### src/rtl/seg7_scan.sv
// seg7_scan: multiplexed 7-segment scanner with a shadow/display register pair
// that is swapped only at frame boundaries, so a frame never mixes old and new values.
// Optional leading-zero blanking is built only when the SEG7_LZB_EN macro is defined.
module seg7_scan #(
    parameter int DIGITS     = 8,
    parameter int CLK_DIV    = 100000,
    parameter bit ACTIVE_LOW = 1'b1
) (
    input  logic                  clk,
    input  logic                  rst,
    input  logic                  load,
    output logic                  ready,
    input  logic [4*DIGITS-1:0]   value,
    input  logic [DIGITS-1:0]     dp_in,
    input  logic [DIGITS-1:0]     digit_en,
    output logic [6:0]            seg,
    output logic [DIGITS-1:0]     an,
    output logic                  dp,
    output logic                  frame_tick
);
    localparam int SW = $clog2(CLK_DIV);
    localparam int IW = $clog2(DIGITS);
    localparam logic [6:0] GLYPH [16] = '{
        7'h3F, 7'h06, 7'h5B, 7'h4F, 7'h66, 7'h6D, 7'h7D, 7'h07,
        7'h7F, 7'h6F, 7'h77, 7'h7C, 7'h39, 7'h5E, 7'h79, 7'h71
    };

    logic [SW-1:0]       slot_q, slot_d;
    logic [IW-1:0]       idx_q, idx_d;
    logic                ready_q, ready_d;
    logic                frame_tick_q, frame_tick_d;
    logic [4*DIGITS-1:0] sh_val_q, sh_val_d, disp_val_q, disp_val_d;
    logic [DIGITS-1:0]   sh_en_q, sh_en_d, disp_en_q, disp_en_d;
    logic [DIGITS-1:0]   sh_dp_q, sh_dp_d, disp_dp_q, disp_dp_d;
    logic [6:0]          seg_q, seg_d;
    logic [DIGITS-1:0]   an_q, an_d;
    logic                dp_q, dp_d;
    logic [DIGITS-1:0]   eff;
    logic                wrap, last, boundary, accept, on;
    logic [3:0]          nib;

`ifdef SEG7_LZB_EN
    // A digit stays lit only if it or some higher digit is an enabled nonzero; digit 0 always stays.
    always_comb begin
        logic keep;
        keep = 1'b0;
        eff  = '0;
        for (int i = DIGITS - 1; i >= 0; i--) begin
            keep   = keep | (disp_en_q[i] && disp_val_q[4*i +: 4] != 4'h0) | (i == 0);
            eff[i] = disp_en_q[i] & keep;
        end
    end
`else
    // Without blanking every enabled digit is shown, leading zeros included.
    always_comb eff = disp_en_q;
`endif

    // Scan counters, load handshake, frame-boundary swap and output decode.
    always_comb begin
        wrap         = slot_q == SW'(CLK_DIV - 1);
        last         = idx_q == IW'(DIGITS - 1);
        boundary     = wrap && last;
        slot_d       = wrap ? '0 : slot_q + 1'b1;
        idx_d        = wrap ? (last ? '0 : idx_q + 1'b1) : idx_q;
        frame_tick_d = slot_d == SW'(CLK_DIV - 1) && idx_d == IW'(DIGITS - 1);
        accept       = load && ready_q;
        sh_val_d     = accept ? value : sh_val_q;
        sh_en_d      = accept ? digit_en : sh_en_q;
        sh_dp_d      = accept ? dp_in : sh_dp_q;
        disp_val_d   = (boundary && !ready_q) ? sh_val_q : disp_val_q;
        disp_en_d    = (boundary && !ready_q) ? sh_en_q : disp_en_q;
        disp_dp_d    = (boundary && !ready_q) ? sh_dp_q : disp_dp_q;
        ready_d      = accept ? 1'b0 : (boundary ? 1'b1 : ready_q);
        nib          = disp_val_q[{idx_q, 2'b00} +: 4];
        on           = eff[idx_q];
        seg_d        = (on ? GLYPH[nib] : 7'h00) ^ {7{ACTIVE_LOW}};
        an_d         = (on ? (DIGITS'(1) << idx_q) : '0) ^ {DIGITS{ACTIVE_LOW}};
        dp_d         = (on & disp_dp_q[idx_q]) ^ ACTIVE_LOW;
    end

    // State and registered outputs; reset blanks the display immediately.
    always_ff @(posedge clk or negedge rst) begin
        if (!rst) begin
            slot_q       <= '0;
            idx_q        <= '0;
            ready_q      <= 1'b1;
            frame_tick_q <= 1'b0;
            sh_val_q     <= '0;
            sh_en_q      <= '0;
            sh_dp_q      <= '0;
            disp_val_q   <= '0;
            disp_en_q    <= '0;
            disp_dp_q    <= '0;
            seg_q        <= {7{ACTIVE_LOW}};
            an_q         <= {DIGITS{ACTIVE_LOW}};
            dp_q         <= ACTIVE_LOW;
        end else begin
            slot_q       <= slot_d;
            idx_q        <= idx_d;
            ready_q      <= ready_d;
            frame_tick_q <= frame_tick_d;
            sh_val_q     <= sh_val_d;
            sh_en_q      <= sh_en_d;
            sh_dp_q      <= sh_dp_d;
            disp_val_q   <= disp_val_d;
            disp_en_q    <= disp_en_d;
            disp_dp_q    <= disp_dp_d;
            seg_q        <= seg_d;
            an_q         <= an_d;
            dp_q         <= dp_d;
        end
    end

    assign ready      = ready_q;
    assign frame_tick = frame_tick_q;
    assign seg        = seg_q;
    assign an         = an_q;
    assign dp         = dp_q;
endmodule

### config.mk
export PLATFORM = asap7
export DESIGN_NAME = seg7_scan
export DESIGN_NICKNAME = d
export VERILOG_FILES = /design/src/rtl/seg7_scan.sv
export SDC_FILE = /design/constraint.sdc
export NUM_CORES = 1
export LEC_CHECK = 0
export BUFFER_PORTS_ARGS = -buffer_cell BUFx4_ASAP7_75t_R
export CAP_MARGIN = 40
export CORE_ASPECT_RATIO = 1.75
export CORE_MARGIN = 1
export CORE_UTILIZATION = 30
export CORNER = TC
export CTS_BUF_LIST = BUFx16f_ASAP7_75t_R
export CTS_CLUSTER_SIZE = 30
export DETAILED_ROUTE_END_ITERATION = 8
export GPL_TIMING_DRIVEN = 0
export PLACE_DENSITY = 0.58
export SYNTH_ARGS = -nofsm -noshare
export SYNTH_HDL_FRONTEND = slang
export SYNTH_SLANG_ARGS = --single-unit
export TNS_END_PERCENT = 30
### constraint.sdc
# times in ps, capacitances in fF
create_clock -name clk -period 490 [get_ports clk]
set_clock_uncertainty 5 [all_clocks]
set_input_delay 73.5 -clock clk [delete_from_list [all_inputs] [get_ports clk]]
set_output_delay 73.5 -clock clk [all_outputs]
set_load 3 [all_outputs]
Word level (Yosys, flattened, before mapping). Memories as Yosys holds them, arrays and structs flattened. Cells that the tools add are included.

Register bits after elaboration: 134. ROM bits: 112. Input bits: 51. Output and inout bits: 18. Logic and storage cells: 48. Memories kept: 1.

Memories: (no name shown) (depth 16, width 7, read ports 1, clocked after Yosys merged registers in 0, wr ports 0, line 76) `seg_d = (on ? GLYPH[nib] : 7'h00) ^ {7{ACTIVE_LOW}};`.

$add $sub $neg: 2. $lt $le $gt $ge: 2. Eq/ne operators: 4. Shift-type cells: 2. Muxes and demuxes: 13. Bitwise operators: 5. Reductions and logical operators: 6.

Operators with widths (number): $eq A17 B17 Y1 const B (2); $shiftx A32 B6 Y4 (1); $mux W7 (3); $add A17 B1 Y17 const B (1); $mux W17 (1); $mux W8 (1); $not A8 Y8 (1); $shl A1 B3 Y8 const A (1); $not A7 Y7 (1); $bmux W1 S3 (2); $eq A3 B3 Y1 const B (2); $mux W3 (2); $ge A5 B5 Y1 const B (1); $not A4 Y5 (1); $logic_and A1 B1 Y1 (4); $lt A3 B4 Y1 const B (1); $mux W1 (4); $add A3 B1 Y3 const B (1); $reduce_bool A2 Y1 (1); $and A1 B1 Y1 (1); $logic_not A1 Y1 (1); $not A1 Y1 (1).

Logic depth before layout (Yosys ltp). Gate-level depths: netlist of run 1.

Word-level depth: 7. Mapped depth: 9. Gate-level depth less buffers: 7.

Worst setup path before layout of run 1. OpenSTA, ideal clock, no wires.

Path type: reg-to-reg. Start point: reg slot_q[1]. End point: reg frame_tick_q (netlist: frame_tick). Setup time: 24.2 ps. Arrival time: 397.8 ps. Data required time: 460.8 ps. Path slack: 63.0 ps. Cell stages (with the launch flop): 8. Path buffers: 0. Period minus slack after synthesis: 427.0 ps. Path through: DFFASRHQNx1 -> OR5x1 -> OR4x1 -> OR4x1 -> OR3x1 -> XOR2x2 -> AND5x1 -> AND5x1.

Cells in the longest elaborated chain, start to end: 4. Elaborated cells between the ends (all ways): 7. Classes of those cells: add/sub: 1; eq/ne: 3; mux: 2; reduce/logical: 1.

RTL lines: start, declared (line 28) `logic [SW-1:0] slot_q, slot_d;`; start signal, assigned (line 98) `slot_q <= slot_d;`; $add A17 B1 Y17 / $eq A17 B17 Y1 (equally long branches) (line 63, 60); $mux W17 / $mux W3 (equally long branches) (line 63, 64); $eq A17 B17 Y1 / $eq A3 B3 Y1 (equally long branches) (line 65) `frame_tick_d = slot_d == SW'(CLK_DIV - 1) && idx_d == IW'(DIGITS - 1);`; $logic_and A1 B1 Y1 * (line 65); via frame_tick_d (line 31) `logic frame_tick_q, frame_tick_d;`; end signal, assigned (line 101) `frame_tick_q <= frame_tick_d;`; end, declared (line 31).

Mark *: on every way through the listed nets, which the timed path passes. The rest lies on a longest branch. A chain may end at the register's enable or synchronous reset.

Worst setup path in the final report of run 1.
Start point: reg slot_q[3]. End point: reg frame_tick_q (netlist: frame_tick).

The elaborated chain is that of the path after synthesis.

==> parameters.txt, run 1 <==
Parameter                              Value

Floorplan
  Full die area ... 377 sq um
  Core footprint ... 296 sq um
  Overall die height ... 24.9 um
  Number of top-level design ports ... 69
  Chip Width ... 15.1 um
  Starting Density ... 30.5%
  Standard-cell rows ... 84

Clock network
  CTS tree ... done
  Cts hold-fix bufs ... 0
  Setup repair bufs after CTS ... 0
  Number of buffers inserted during clock tree synthesis ... 17
  Root buffer cell ... BUFx16f_ASAP7_75t_R
  Post-CTS resize count ... 0
  CTS clock-pin slew for the worst setup and hold paths ... 12 ps
  Deepest level of the CTS H-tree ... 4
  Source-to-sink clock delay at the later pin of the worst-skew pair ... 69 ps
  Worst-case clock buffer depth ... 2
  Clock sink count ... 134

Global routing
  Total track usage ... 6.38%
  Maximum number of pins on one net before global-route repair ... 55
  Via count of the first global-routing pass ... 5589
  Global-route wire length before repair ... 2930 um
  Final global-route overflow total ... 0

Layout
  Antenna diodes ... 0
  Nets ... 839
  Final core area utilization ... 39.0%
  Number of inserted filler cells in the final layout ... 1457
  Area Growth Syn to Fin ... 28.1%
  Total non-filler cell area in the finished layout ... 116 sq um
  Fraction of layout instances using a drive strength above 1 ... 29.6%

Worst setup path
  Max FO, Critical Path ... 6
  Critical Path Sink Type ... flop
  Arrival time worst endpoint ... 483 ps
  Required @ worst endpoint ... 521 ps
  Startpoint types ... flop
  Setup CP Type ... flop to flop

Detailed routing
  Vias after detailed routing ... 5688
  Number of remaining DRC errors ... 0
  Overall routed net length ... 1850 um
  Final routed wire length divided by cell count ... 1.90 um
  Remaining antenna violation count after routing ... 0
  First-pass detailed-route iteration total ... 2
  Number of violations reported at the end of detailed-routing iteration 0 ... 82
  Via/cell ratio ... 5.87

STA
  Crit path setup slack, layout ... 38.8 ps
  Finish-stage setup viols ... 0
  Final period util ... 92.1%
  Final number of hold-violating endpoints ... 0
  Final Max Tran Viols ... 0
  Unrepaired setup endpoints after global routing ... no
  Fmax ... 2220 MHz
  Relative slew slack ... 55.1%
  Shortest period the worst path allows ... 451 ps
  Final TNS setup ... 0 ps
  Worst slew pin tran ... 144 ps

Synthesis
  Synth top cells by count ... DFFASRHQNx1_ASAP7_75t_R (134), AO21x1_ASAP7_75t_R (68), NOR2x1_ASAP7_75t_R (60)
  Syn_area_per_cell ... 0.160 sq um
  Yosys cell types ... 29
  Largest cells by area after synthesis ... DFFASRHQNx1_ASAP7_75t_R (56%), AO21x1_ASAP7_75t_R (6.6%), NOR2x1_ASAP7_75t_R (5.8%)
  Share of synthesized flip-flops with an asynchronous set or reset ... 100%
  Top-count cell post-synth ... DFFASRHQNx1_ASAP7_75t_R
  Post-synthesis register bit count ... 134
  Sequential cell area fraction in the yosys report ... 56.3%
  Number of synthesis warnings ... 1
  Biggest area consumer among synthesized cells ... DFFASRHQNx1_ASAP7_75t_R
  Synthesized instance count ... 566
  Area share of the leading cell type in the synthesized netlist ... 56.3%
  Commonest register cell after synthesis ... DFFASRHQNx1_ASAP7_75t_R
  Synthesized area ... 90.3 sq um

Pwr
  Standby leakage power ... 89.6 nW
  Largest vdd supply drop ... 2.56 mV
  PwrDens ... 6260 nW/um^2

Placed design
  Final RePlAce weighted congestion ... 0.546
  Number of buffers added on ports ... 68
  Dpl ws ... 38.0 ps
  Post-DP HPWL ... 1400 um
  Post-Place Cell Area ... 109 sq um

Run status
  Outcome ... finished clean

Flow run
  Number of violations of the max-capacitance limit ... 0

Worst hold path
  Type of the tightest min-delay check ... input pin to flop
-- metal layers --
layer	track usage [%]	share of wire, %	routed length [um]	vias up
M2	12.0	33	606	3208
M5	2.33	3.2	59	0
M1	-	-	-	2186
M7	0	0	0	-
M4	2.27	7.0	129	55
M3	14.3	57	1050	239
M6	0	0	0	0
-- layout make-up --
class | count | area, sq um | area share, %
plain buffers | 29 | 2.11 | 1.83
clock buffers | 17 | 5.45 | 4.72
clock inverters | 15 | 1.50 | 1.30
inverters | 46 | 2.01 | 1.74
multi-input cells | 356 | 35.3 | 30.5
flip-flops and latches | 134 | 50.8 | 43.9
well taps | 168 | 4.90 | 4.24
tie cells | 134 | 5.86 | 5.07
repair buffers | 70 | 7.70 | 6.66
-- placed cells by master, fill, tap and decap left out, types with 2 or more instances in the layout --
master,Yosys,final
AND4x1_ASAP7_75t_R,6,6
INVx3_ASAP7_75t_R,0,3
INVx1_ASAP7_75t_R,46,46
DFFASRHQNx1_ASAP7_75t_R,134,134
INVx2_ASAP7_75t_R,0,3
OR4x1_ASAP7_75t_R,8,8
INVx5_ASAP7_75t_R,0,4
AOI21x1_ASAP7_75t_R,35,35
XNOR2x2_ASAP7_75t_R,8,8
TIEHIx1_ASAP7_75t_R,1,134
AO21x1_ASAP7_75t_R,68,68
OR3x1_ASAP7_75t_R,13,13
XOR2x2_ASAP7_75t_R,8,8
AO221x1_ASAP7_75t_R,6,6
AND5x1_ASAP7_75t_R,3,3
OA211x2_ASAP7_75t_R,9,9
OA21x2_ASAP7_75t_R,18,18
NOR2x1_ASAP7_75t_R,60,60
AND2x2_ASAP7_75t_R,58,58
NAND2x1_ASAP7_75t_R,28,28
OAI21x1_ASAP7_75t_R,7,7
BUFx2_ASAP7_75t_R,29,29
INVx4_ASAP7_75t_R,0,3
OR2x2_ASAP7_75t_R,3,3
OR5x1_ASAP7_75t_R,2,2
BUFx4_ASAP7_75t_R,0,68
AOI211x1_ASAP7_75t_R,2,2
BUFx16f_ASAP7_75t_R,0,18
AND3x1_ASAP7_75t_R,8,8
-- where the power goes --
group          internal [mW]  switching, mW  total, mW
sequential             0.244         0.0151      0.259
clock                  0.251          0.161      0.412
combinational         0.0281         0.0244     0.0526
total                  0.523          0.201      0.724
-- metrics by stage --
step | cells | power (mW) | hold WS [ps]
finish | 969 | 0.724 | 26.7
global route | 969 | 0.746 | 23.8
CTS | 969 | 0.729 | 26.0
detailed placement | 937 | 0.316 | 54.1
global placement | 935 | 0.314 | 54.0
floorplan | 699 | 0.292 | 41.8
-- critical path, stage by stage, from the launching register on --
cell and delay [ps]:
DFFASRHQNx1_ASAP7_75t_R 70, OR5x1_ASAP7_75t_R 70, OR4x1_ASAP7_75t_R 61, OR4x1_ASAP7_75t_R 53, OR3x1_ASAP7_75t_R 37, XOR2x2_ASAP7_75t_R 37
AND5x1_ASAP7_75t_R 41, AND5x1_ASAP7_75t_R 43
-- logic make-up after synthesis --
group / synth area share (%)
adder cells (fa/ha/maj): 0.145
XOR/XNOR: 2.84
buffers and inverters: 4.57
AO/OA/AOI/OAI: 17.1
flip-flops: 56.3
AND/OR/NAND/NOR: 19.1
other: 0.0484
-- worst paths after layout --
path	from	to	slack [ps]	cells after the start
setup / recovery	slot_q[3]	frame_tick	39	7
hold / removal	load	ready	27	2
setup reg to reg	slot_q[3]	frame_tick	39	7
hold reg to reg	sh_dp_q[3]	disp_dp_q[3]	47	1
max in group asynchronous	rst	disp_val_q[30]	338	2
min in group asynchronous	rst	sh_val_q[7]	33	1
-- registers in the layout, indices dropped and copies added, names as in the netlist --
name / flops
sh_dp_q: 8
dp: 1
slot_q: 17
an: 8
disp_en_q: 8
ready: 1
sh_val_q: 32
idx_q: 3
frame_tick: 1
seg: 7
sh_en_q: 8
disp_dp_q: 8
disp_val_q: 32
Note: power is estimated with default switching activity, not from simulation.
==> inputs of run 2 (changes only) <==
- ABC_AREA: default -> 1
- RECOVER_POWER: default -> 25
==> parameters.txt, run 2 <==
Parameter                              Value

Synthesis
  Number of synthesis warnings ... 1 (unchanged)
  Adder-cell share of the synthesized area ... 0% (-0.15 points)
  Share of synthesized flip-flops with an asynchronous set or reset ... 100% (unchanged)
  Yosys cell types ... 32 (+10%)
  Main combinational cell family by area after synthesis ... simple AND/OR/NAND/NOR gates
  Synthesized instance count ... 648 (+14%)
  Commonest register cell after synthesis ... DFFASRHQNx1_ASAP7_75t_R
  Largest cells by area after synthesis ... DFFASRHQNx1_ASAP7_75t_R (52%), NAND2x1_ASAP7_75t_R (7.3%), NOR2x1_ASAP7_75t_R (6.6%)
  Biggest area consumer among synthesized cells ... DFFASRHQNx1_ASAP7_75t_R
  Synth top cells by count ... DFFASRHQNx1_ASAP7_75t_R (134), INVx1_ASAP7_75t_R (88), NAND2x1_ASAP7_75t_R (82)
  Synthesized-area fraction occupied by ao, oa, aoi and oai cells ... 17.7% (+0.64 points)
  Synthesized area ... 97.8 sq um (+8.3%)
  Sequential cell area fraction in the yosys report ... 51.9% (-4.3 points)
  Area share of and/or/nand/nor cells after synthesis ... 21.8% (+2.7 points)
  Syn_area_per_cell ... 0.151 sq um (-5.4%)
  Share of the synthesized netlist area taken by xor and xnor gates ... 1.31% (-1.5 points)
  Post-synthesis register bit count ... 134 (unchanged)
  Area share of the leading cell type in the synthesized netlist ... 51.9% (-4.3 points)
  Top-count cell post-synth ... DFFASRHQNx1_ASAP7_75t_R

STA
  Fin Hold WS ... 37.5 ps (+10.8 ps)
  Unrepaired setup endpoints after global routing ... no
  Fmax ... 2830 MHz (+28%)
  Final period util ... 72.1% (-20 points)
  Final Max Tran Viols ... 0 (unchanged)
  Crit path setup slack, layout ... 137 ps (+97.9 ps)
  Shortest period the worst path allows ... 353 ps (-97.9 ps)
  Relative slew slack ... 13.1% (-42 points)
  Final number of hold-violating endpoints ... 0 (unchanged)
  Finish-stage setup viols ... 0 (unchanged)
  Final TNS setup ... 0 ps (unchanged)
  Worst slew pin tran ... 278 ps (+134 ps)

Floorplan
  Starting Density ... 30.2% (-0.22 points)
  Standard-cell rows ... 88 (+4.8%)
  Number of top-level design ports ... 69 (unchanged)
  Full die area ... 405 sq um (+7.4%)
  Chip Width ... 15.6 um (+3.5%)
  Core footprint ... 323 sq um (+9.1%)
  Overall die height ... 25.9 um (+3.7%)

Worst setup path
  Cells traversed along the worst timing path ... INVx3 -> NOR2x2 -> BUFx3 -> AO22x1 -> OA21x2 -> NOR2x2 -> INVx2 -> NAND3x1
  Setup CP Type ... flop to flop
  Arrival time worst endpoint ... 383 ps (-100 ps)
  Startpoint types ... flop
  Delay of the slowest critical-path stage ... 88 ps (+18 ps)
  Critical Path Sink Type ... flop
  Path depth of the worst reg2reg path ... 8 (+1)
  Slowest stage cell on the critical path ... DFFASRHQNx1_ASAP7_75t_R
  Required @ worst endpoint ... 519 ps (-2 ps)
  Max FO, Critical Path ... 10 (+4)
  Critical Path Most Common Cell ... NOR2x2_ASAP7_75t_R

Layout
  Nets ... 921 (+9.8%)
  Final core area utilization ... 37.8% (-1.2 points)
  Fraction of layout instances using a drive strength above 1 ... 26.9% (-2.7 points)
  Leading registers by flop count ... disp_val_q (32), sh_val_q (32), slot_q (17)
  Commonest non-fill, non-tap cells in the layout ... DFFASRHQNx1_ASAP7_75t_R (134), TIEHIx1_ASAP7_75t_R (134), INVx1_ASAP7_75t_R (88)
  Area Growth Syn to Fin ... 25.1%
  Antenna diodes ... 0 (unchanged)

Worst hold path
  Type of the tightest min-delay check ... input pin to async pin

Detailed routing
  Final routed wire length divided by cell count ... 1.73 um (-9.1%)
  Remaining antenna violation count after routing ... 0 (unchanged)
  First-pass detailed-route iteration total ... 4 (+2)
  Via/cell ratio ... 5.63 (-4.1%)
  Overall routed net length ... 1830 um (-0.70%)
  Vias after detailed routing ... 5956 (+4.7%)
  Number of remaining DRC errors ... 0 (unchanged)
  Number of violations reported at the end of detailed-routing iteration 0 ... 67 (-18%)

Placed design
  Dpl ws ... 137 ps (+98.9 ps)
  Number of buffers added on ports ... 68 (unchanged)
  Post-DP HPWL ... 1420 um (+1.7%)
  Final RePlAce weighted congestion ... 0.527 (-3.5%)

Clock network
  Cts hold-fix bufs ... 0 (unchanged)
  Setup repair bufs after CTS ... 0 (unchanged)
  Worst-case clock buffer depth ... 2 (unchanged)
  Clock sink count ... 134 (unchanged)
  Source-to-sink clock delay at the later pin of the worst-skew pair ... 61 ps (-8 ps)
  CTS tree ... done
  Number of buffers inserted during clock tree synthesis ... 17 (unchanged)
  CTS clock-pin slew for the worst setup and hold paths ... 11 ps (about the same)
  Post-CTS resize count ... 0 (unchanged)
  Root buffer cell ... BUFx16f_ASAP7_75t_R
  Deepest level of the CTS H-tree ... 4 (unchanged)

Global routing
  Final global-route overflow total ... 0 (unchanged)
  Via count of the first global-routing pass ... 5705 (+2.1%)
  Total track usage ... 5.87% (-0.51 points)
  Global-route wire length before repair ... 2950 um (+0.55%)
  Maximum number of pins on one net before global-route repair ... 57 (+3.6%)

Pwr
  Combinational cell fraction of total power ... 3.8% (-3.5 points)
  Total internal power ... 0.483 mW (-7.5%)
  Power spent charging and discharging nets ... 0.169 mW (-16%)
  Sequential cell fraction of total power ... 34.8% (-1.0 points)
  Share of power burned in the clock network ... 61.3% (+4.3 points)
  Switching part of the total power ... 25.9% (-1.9 points)
  PwrDens ... 5330 nW/um^2 (-15%)
  Largest vdd supply drop ... 2.34 mV (-8.7%)
  Standby leakage power ... 104 nW (+16%)

Flow run
  Number of violations of the max-capacitance limit ... 0 (unchanged)

Run status
  Outcome ... finished clean
## run 2: kinds of logic (layout without fill, tap and decap cells)
family,count (synthesis),in the layout
AND/OR/NAND/NOR,214,214
AO/OA/AOI/OAI,165,165
flip-flops,134,134
buffers and inverters,126,227
XOR/XNOR,8,8
other,1,134
## run 2: through the flow
step | instances | cell area (sq um) | total power [mW]
6_report | 1058 | 122 | 0.652
5_1_grt | 1058 | 122 | 0.672
4_1_cts | 1058 | 123 | 0.660
3_5_place_dp | 1027 | 117 | 0.258
3_3_place_gp | 1025 | 116 | 0.256
2_1_floorplan | 781 | 104 | 0.238
## run 2: final timing paths
kind / start / slack, ps / to
min in group clk: value[7] / 39 / sh_val_q[7]
min: rst / 37 / disp_dp_q[0]
max reg2reg: idx_q[1] / 137 / seg[4]
max in group asynchronous: rst / 188 / ready
max: idx_q[1] / 137 / seg[4]
min reg2reg: slot_q[0] / 59 / slot_q[0]
## run 2: cell type report
class                           instances  area [sq um]
Fill cell                            1571           201
Sequential cell                       134          50.8
Multi-Input combinational cell        387          39.9
Timing Repair Buffer                   70          7.06
Tie cell                              134          5.86
Clock buffer                           17          5.45
Tap cell                              176          5.13
Inverter                              100          4.62
Buffer                                 26          2.45
Clock inverter                         14          1.06
## run 2: routing by layer
metal / up-vias / GRT usage (%) / routed length [um]
M7: - / 0 / 0
M6: 0 / 0 / 0
M5: 0 / 2.09 / 51
M4: 52 / 1.87 / 91
M3: 180 / 13.0 / 1030
M2: 3368 / 11.5 / 654
M1: 2356 / - / -
## run 2: power groups by stage
stage,Combinational [mW],Sequential [mW],Clock [mW]
floorplan,0.00700,0.231,0
global placement,0.0248,0.232,0
detailed placement,0.0272,0.231,0
CTS,0.0272,0.227,0.406
global route,0.0269,0.227,0.419
finish,0.0250,0.227,0.400
## run 2: worst max-delay path: cells and delay by family (launching register included)
kind | cells | cell delay, ps
AOI/OAI and AO/OA | 2 | 68
and+or+nand+nor | 3 | 71
buffers and inverters | 3 | 88
DFF | 1 | 88
==> inputs of run 3 (changes only) <==
- ABC_AREA: 1 -> 0
- PLACE_DENSITY: 0.58 -> 0.6
- clock period: 490 -> 320 ps (I/O delays scaled with it)
==> parameters.txt, run 3 (synthesis gave the netlist of run 1 again) <==
Parameter                              Value

Clock network
  Number of buffers inserted during clock tree synthesis ... 17 (unchanged)
  Deepest level of the CTS H-tree ... 4 (unchanged)
  CTS tree ... done
  Source-to-sink clock delay at the later pin of the worst-skew pair ... 63 ps (+2 ps)
  Clock sink count ... 134 (unchanged)
  Worst-case clock buffer depth ... 2 (unchanged)
  CTS clock-pin slew for the worst setup and hold paths ... 12 ps (about the same)
  Root buffer cell ... BUFx16f_ASAP7_75t_R

Layout
  Number of cells in the finished layout apart from fillers ... 993 (-6.1%)
  Fraction of layout instances using a drive strength above 1 ... 32.0% (+5.1 points)
  Total non-filler cell area in the finished layout ... 122 sq um (-0.61%)
  Area Growth Syn to Fin ... 34.7%
  Nets ... 863 (-6.3%)
  Antenna diodes ... 0 (unchanged)
  Leading registers by flop count ... disp_val_q (32), sh_val_q (32), slot_q (17)
  Commonest non-fill, non-tap cells in the layout ... DFFASRHQNx1_ASAP7_75t_R (134), TIEHIx1_ASAP7_75t_R (134), AO21x1_ASAP7_75t_R (68)

STA
  Unrepaired setup endpoints after global routing ... yes
  Finish-stage setup viols ... 57 (+57)
  Fin Hold WS ... 8.06 ps (-29.4 ps)
  Crit path setup slack, layout ... -55.0 ps (-192 ps)
  Fmax ... 2670 MHz (-5.8%)
  Final number of hold-violating endpoints ... 0 (unchanged)
  Worst slew pin tran ... 262 ps (-15.8 ps)
  Relative slew slack ... 18.1% (+5.0 points)
  Final Max Tran Viols ... 0 (unchanged)
  Shortest period the worst path allows ... 375 ps (+21.6 ps)
  Final period util ... 117% (+45 points)

Floorplan
  Chip Width ... 15.1 um (-3.4%)
  Starting Density ... 30.5% (+0.22 points)
  Full die area ... 377 sq um (-6.9%)
  Overall die height ... 24.9 um (-3.6%)
  Standard-cell rows ... 84 (-4.5%)
  Number of top-level design ports ... 69 (unchanged)
  Core footprint ... 296 sq um (-8.3%)

Worst setup path
  Critical path's top delay family ... simple AND/OR/NAND/NOR gates
  Critical Path Sink Type ... flop
  Slowest stage cell on the critical path ... DFFASRHQNx1_ASAP7_75t_R
  Setup CP Type ... flop to flop
  Cells traversed along the worst timing path ... OR5x1 -> OR4x1 -> OR4x1 -> OR3x1 -> XOR2x2 -> AND5x1 -> AND5x1
  Number of buffer and inverter instances along the worst setup path ... 0 (-3)
  Startpoint types ... flop
  Arrival time worst endpoint ... 412 ps (+29 ps)
  Max FO, Critical Path ... 3 (-7)
  Delay of the slowest critical-path stage ... 66 ps (-22 ps)
  Required @ worst endpoint ... 357 ps (-162 ps)

Placed design
  Post-Place Cell Area ... 109 sq um (-6.5%)
  Total placed cells including tap cells ... 937 (-8.8%)
  Number of buffers added on ports ... 68 (unchanged)
  Post-DP HPWL ... 1410 um (-1.0%)
  Final RePlAce weighted congestion ... 0.543 (+3.2%)

Global routing
  Global-route wire length before repair ... 2970 um (+0.92%)
  Via count of the first global-routing pass ... 5676 (-0.51%)
  Maximum number of pins on one net before global-route repair ... 58 (+1.8%)
  Final global-route overflow total ... 0 (unchanged)
  Total track usage ... 6.50% (+0.63 points)

Pwr
  Standby leakage power ... 108 nW (+4.1%)
  Overall power after layout ... 1.09 mW (+67%)
  PwrDens ... 8950 nW/um^2 (+68%)
  Largest vdd supply drop ... 4.14 mV (+77%)

Detailed routing
  Number of violations reported at the end of detailed-routing iteration 0 ... 80 (+19%)
  Remaining antenna violation count after routing ... 0 (unchanged)
  Final routed wire length divided by cell count ... 1.91 um (+10%)
  Overall routed net length ... 1890 um (+3.3%)
  Number of remaining DRC errors ... 0 (unchanged)
  Vias after detailed routing ... 5739 (-3.6%)
  Via/cell ratio ... 5.78 (+2.7%)
  First-pass detailed-route iteration total ... 6 (+2)

Run status
  Outcome ... complete, but fails checks
  Violations in the final reports ... negative setup slack

Flow run
  Number of violations of the max-capacitance limit ... 0 (unchanged)

Worst hold path
  Type of the tightest min-delay check ... input pin to flop
## run 3: changes by cell type in the layout (fill, tap and decap cells not counted), sizes merged, moves of 17 or more
cell,before,now
AO21,51,68
AOI21,10,35
INV,114,61
NOR2,85,60
BUF,113,140
AND2,8,58
AO22,24,1
OAI21,24,7
OA21,55,18
NAND2,91,28
## run 3: metrics by stage
step,setup slack [ps],setup TNS (ps),utilization (%)
2_1_floorplan,-92.1,-1505,-
3_3_place_gp,-120,-3485,36.5
3_5_place_dp,-122,-3607,36.8
4_1_cts,-61.6,-1061,40.6
5_1_grt,-64.6,-2105,41.0
6_report,-55.0,-1701,41.0
## run 3: path summary, 6_finish.rpt
path | start | endpoint | slack, ps | cells after the start
worst max-delay path | slot_q[4] | frame_tick | -55 | 7
worst min-delay path | value[12] | sh_val_q[12] | 8 | 2
worst max register to register | slot_q[4] | frame_tick | -55 | 7
worst min register to register | sh_dp_q[0] | disp_dp_q[0] | 49 | 1
max in group asynchronous | rst | ready | 17 | 4
min in group asynchronous | rst | sh_en_q[4] | 15 | 2
## run 3: worst reg2reg max path: stages (launching register included)
cell and delay, ps:
DFFASRHQNx1_ASAP7_75t_R 66, OR5x1_ASAP7_75t_R 53, OR4x1_ASAP7_75t_R 45, OR4x1_ASAP7_75t_R 38, OR3x1_ASAP7_75t_R 35, XOR2x2_ASAP7_75t_R 37
AND5x1_ASAP7_75t_R 39, AND5x1_ASAP7_75t_R 38
## run 3: timing repair
item | in CTS | in global routing
hold endpoints to repair | 25 | 0
hold buffers | 2 | 0
gates resized for setup | 76 | 18
setup buffers | 12 | 7
pin swaps | 10 | 7
gates cloned | 3 | 0
endpoints found under the setup margin | 62 | 60
## run 3: where the power goes
group | switching [mW] | internal, mW | total [mW]
Combinational | 0.0372 | 0.0423 | 0.0796
Sequential | 0.0231 | 0.373 | 0.396
Clock | 0.233 | 0.379 | 0.612
Total | 0.293 | 0.795 | 1.09
## run 3: routing by layer
metal | wire length [um] | global-route usage [%] | vias up
M7 | 0 | 0 | -
M6 | 0 | 0 | 0
M5 | 72 | 2.62 | 0
M4 | 99 | 1.81 | 54
M3 | 1090 | 14.9 | 204
M2 | 629 | 12.1 | 3248
M1 | - | - | 2233
## run 3: cell type report
cell class              count  area (sq um)
clock buffers              17          5.45
flip-flops and latches    134          50.8
clock inverters            15          1.12
tie cells                 134          5.86
repair buffers             94          10.3
inverters                  46          2.08
well taps                 168          4.90
fillers                  1458           175
plain buffers              29          3.54
multi-input cells         356          37.5
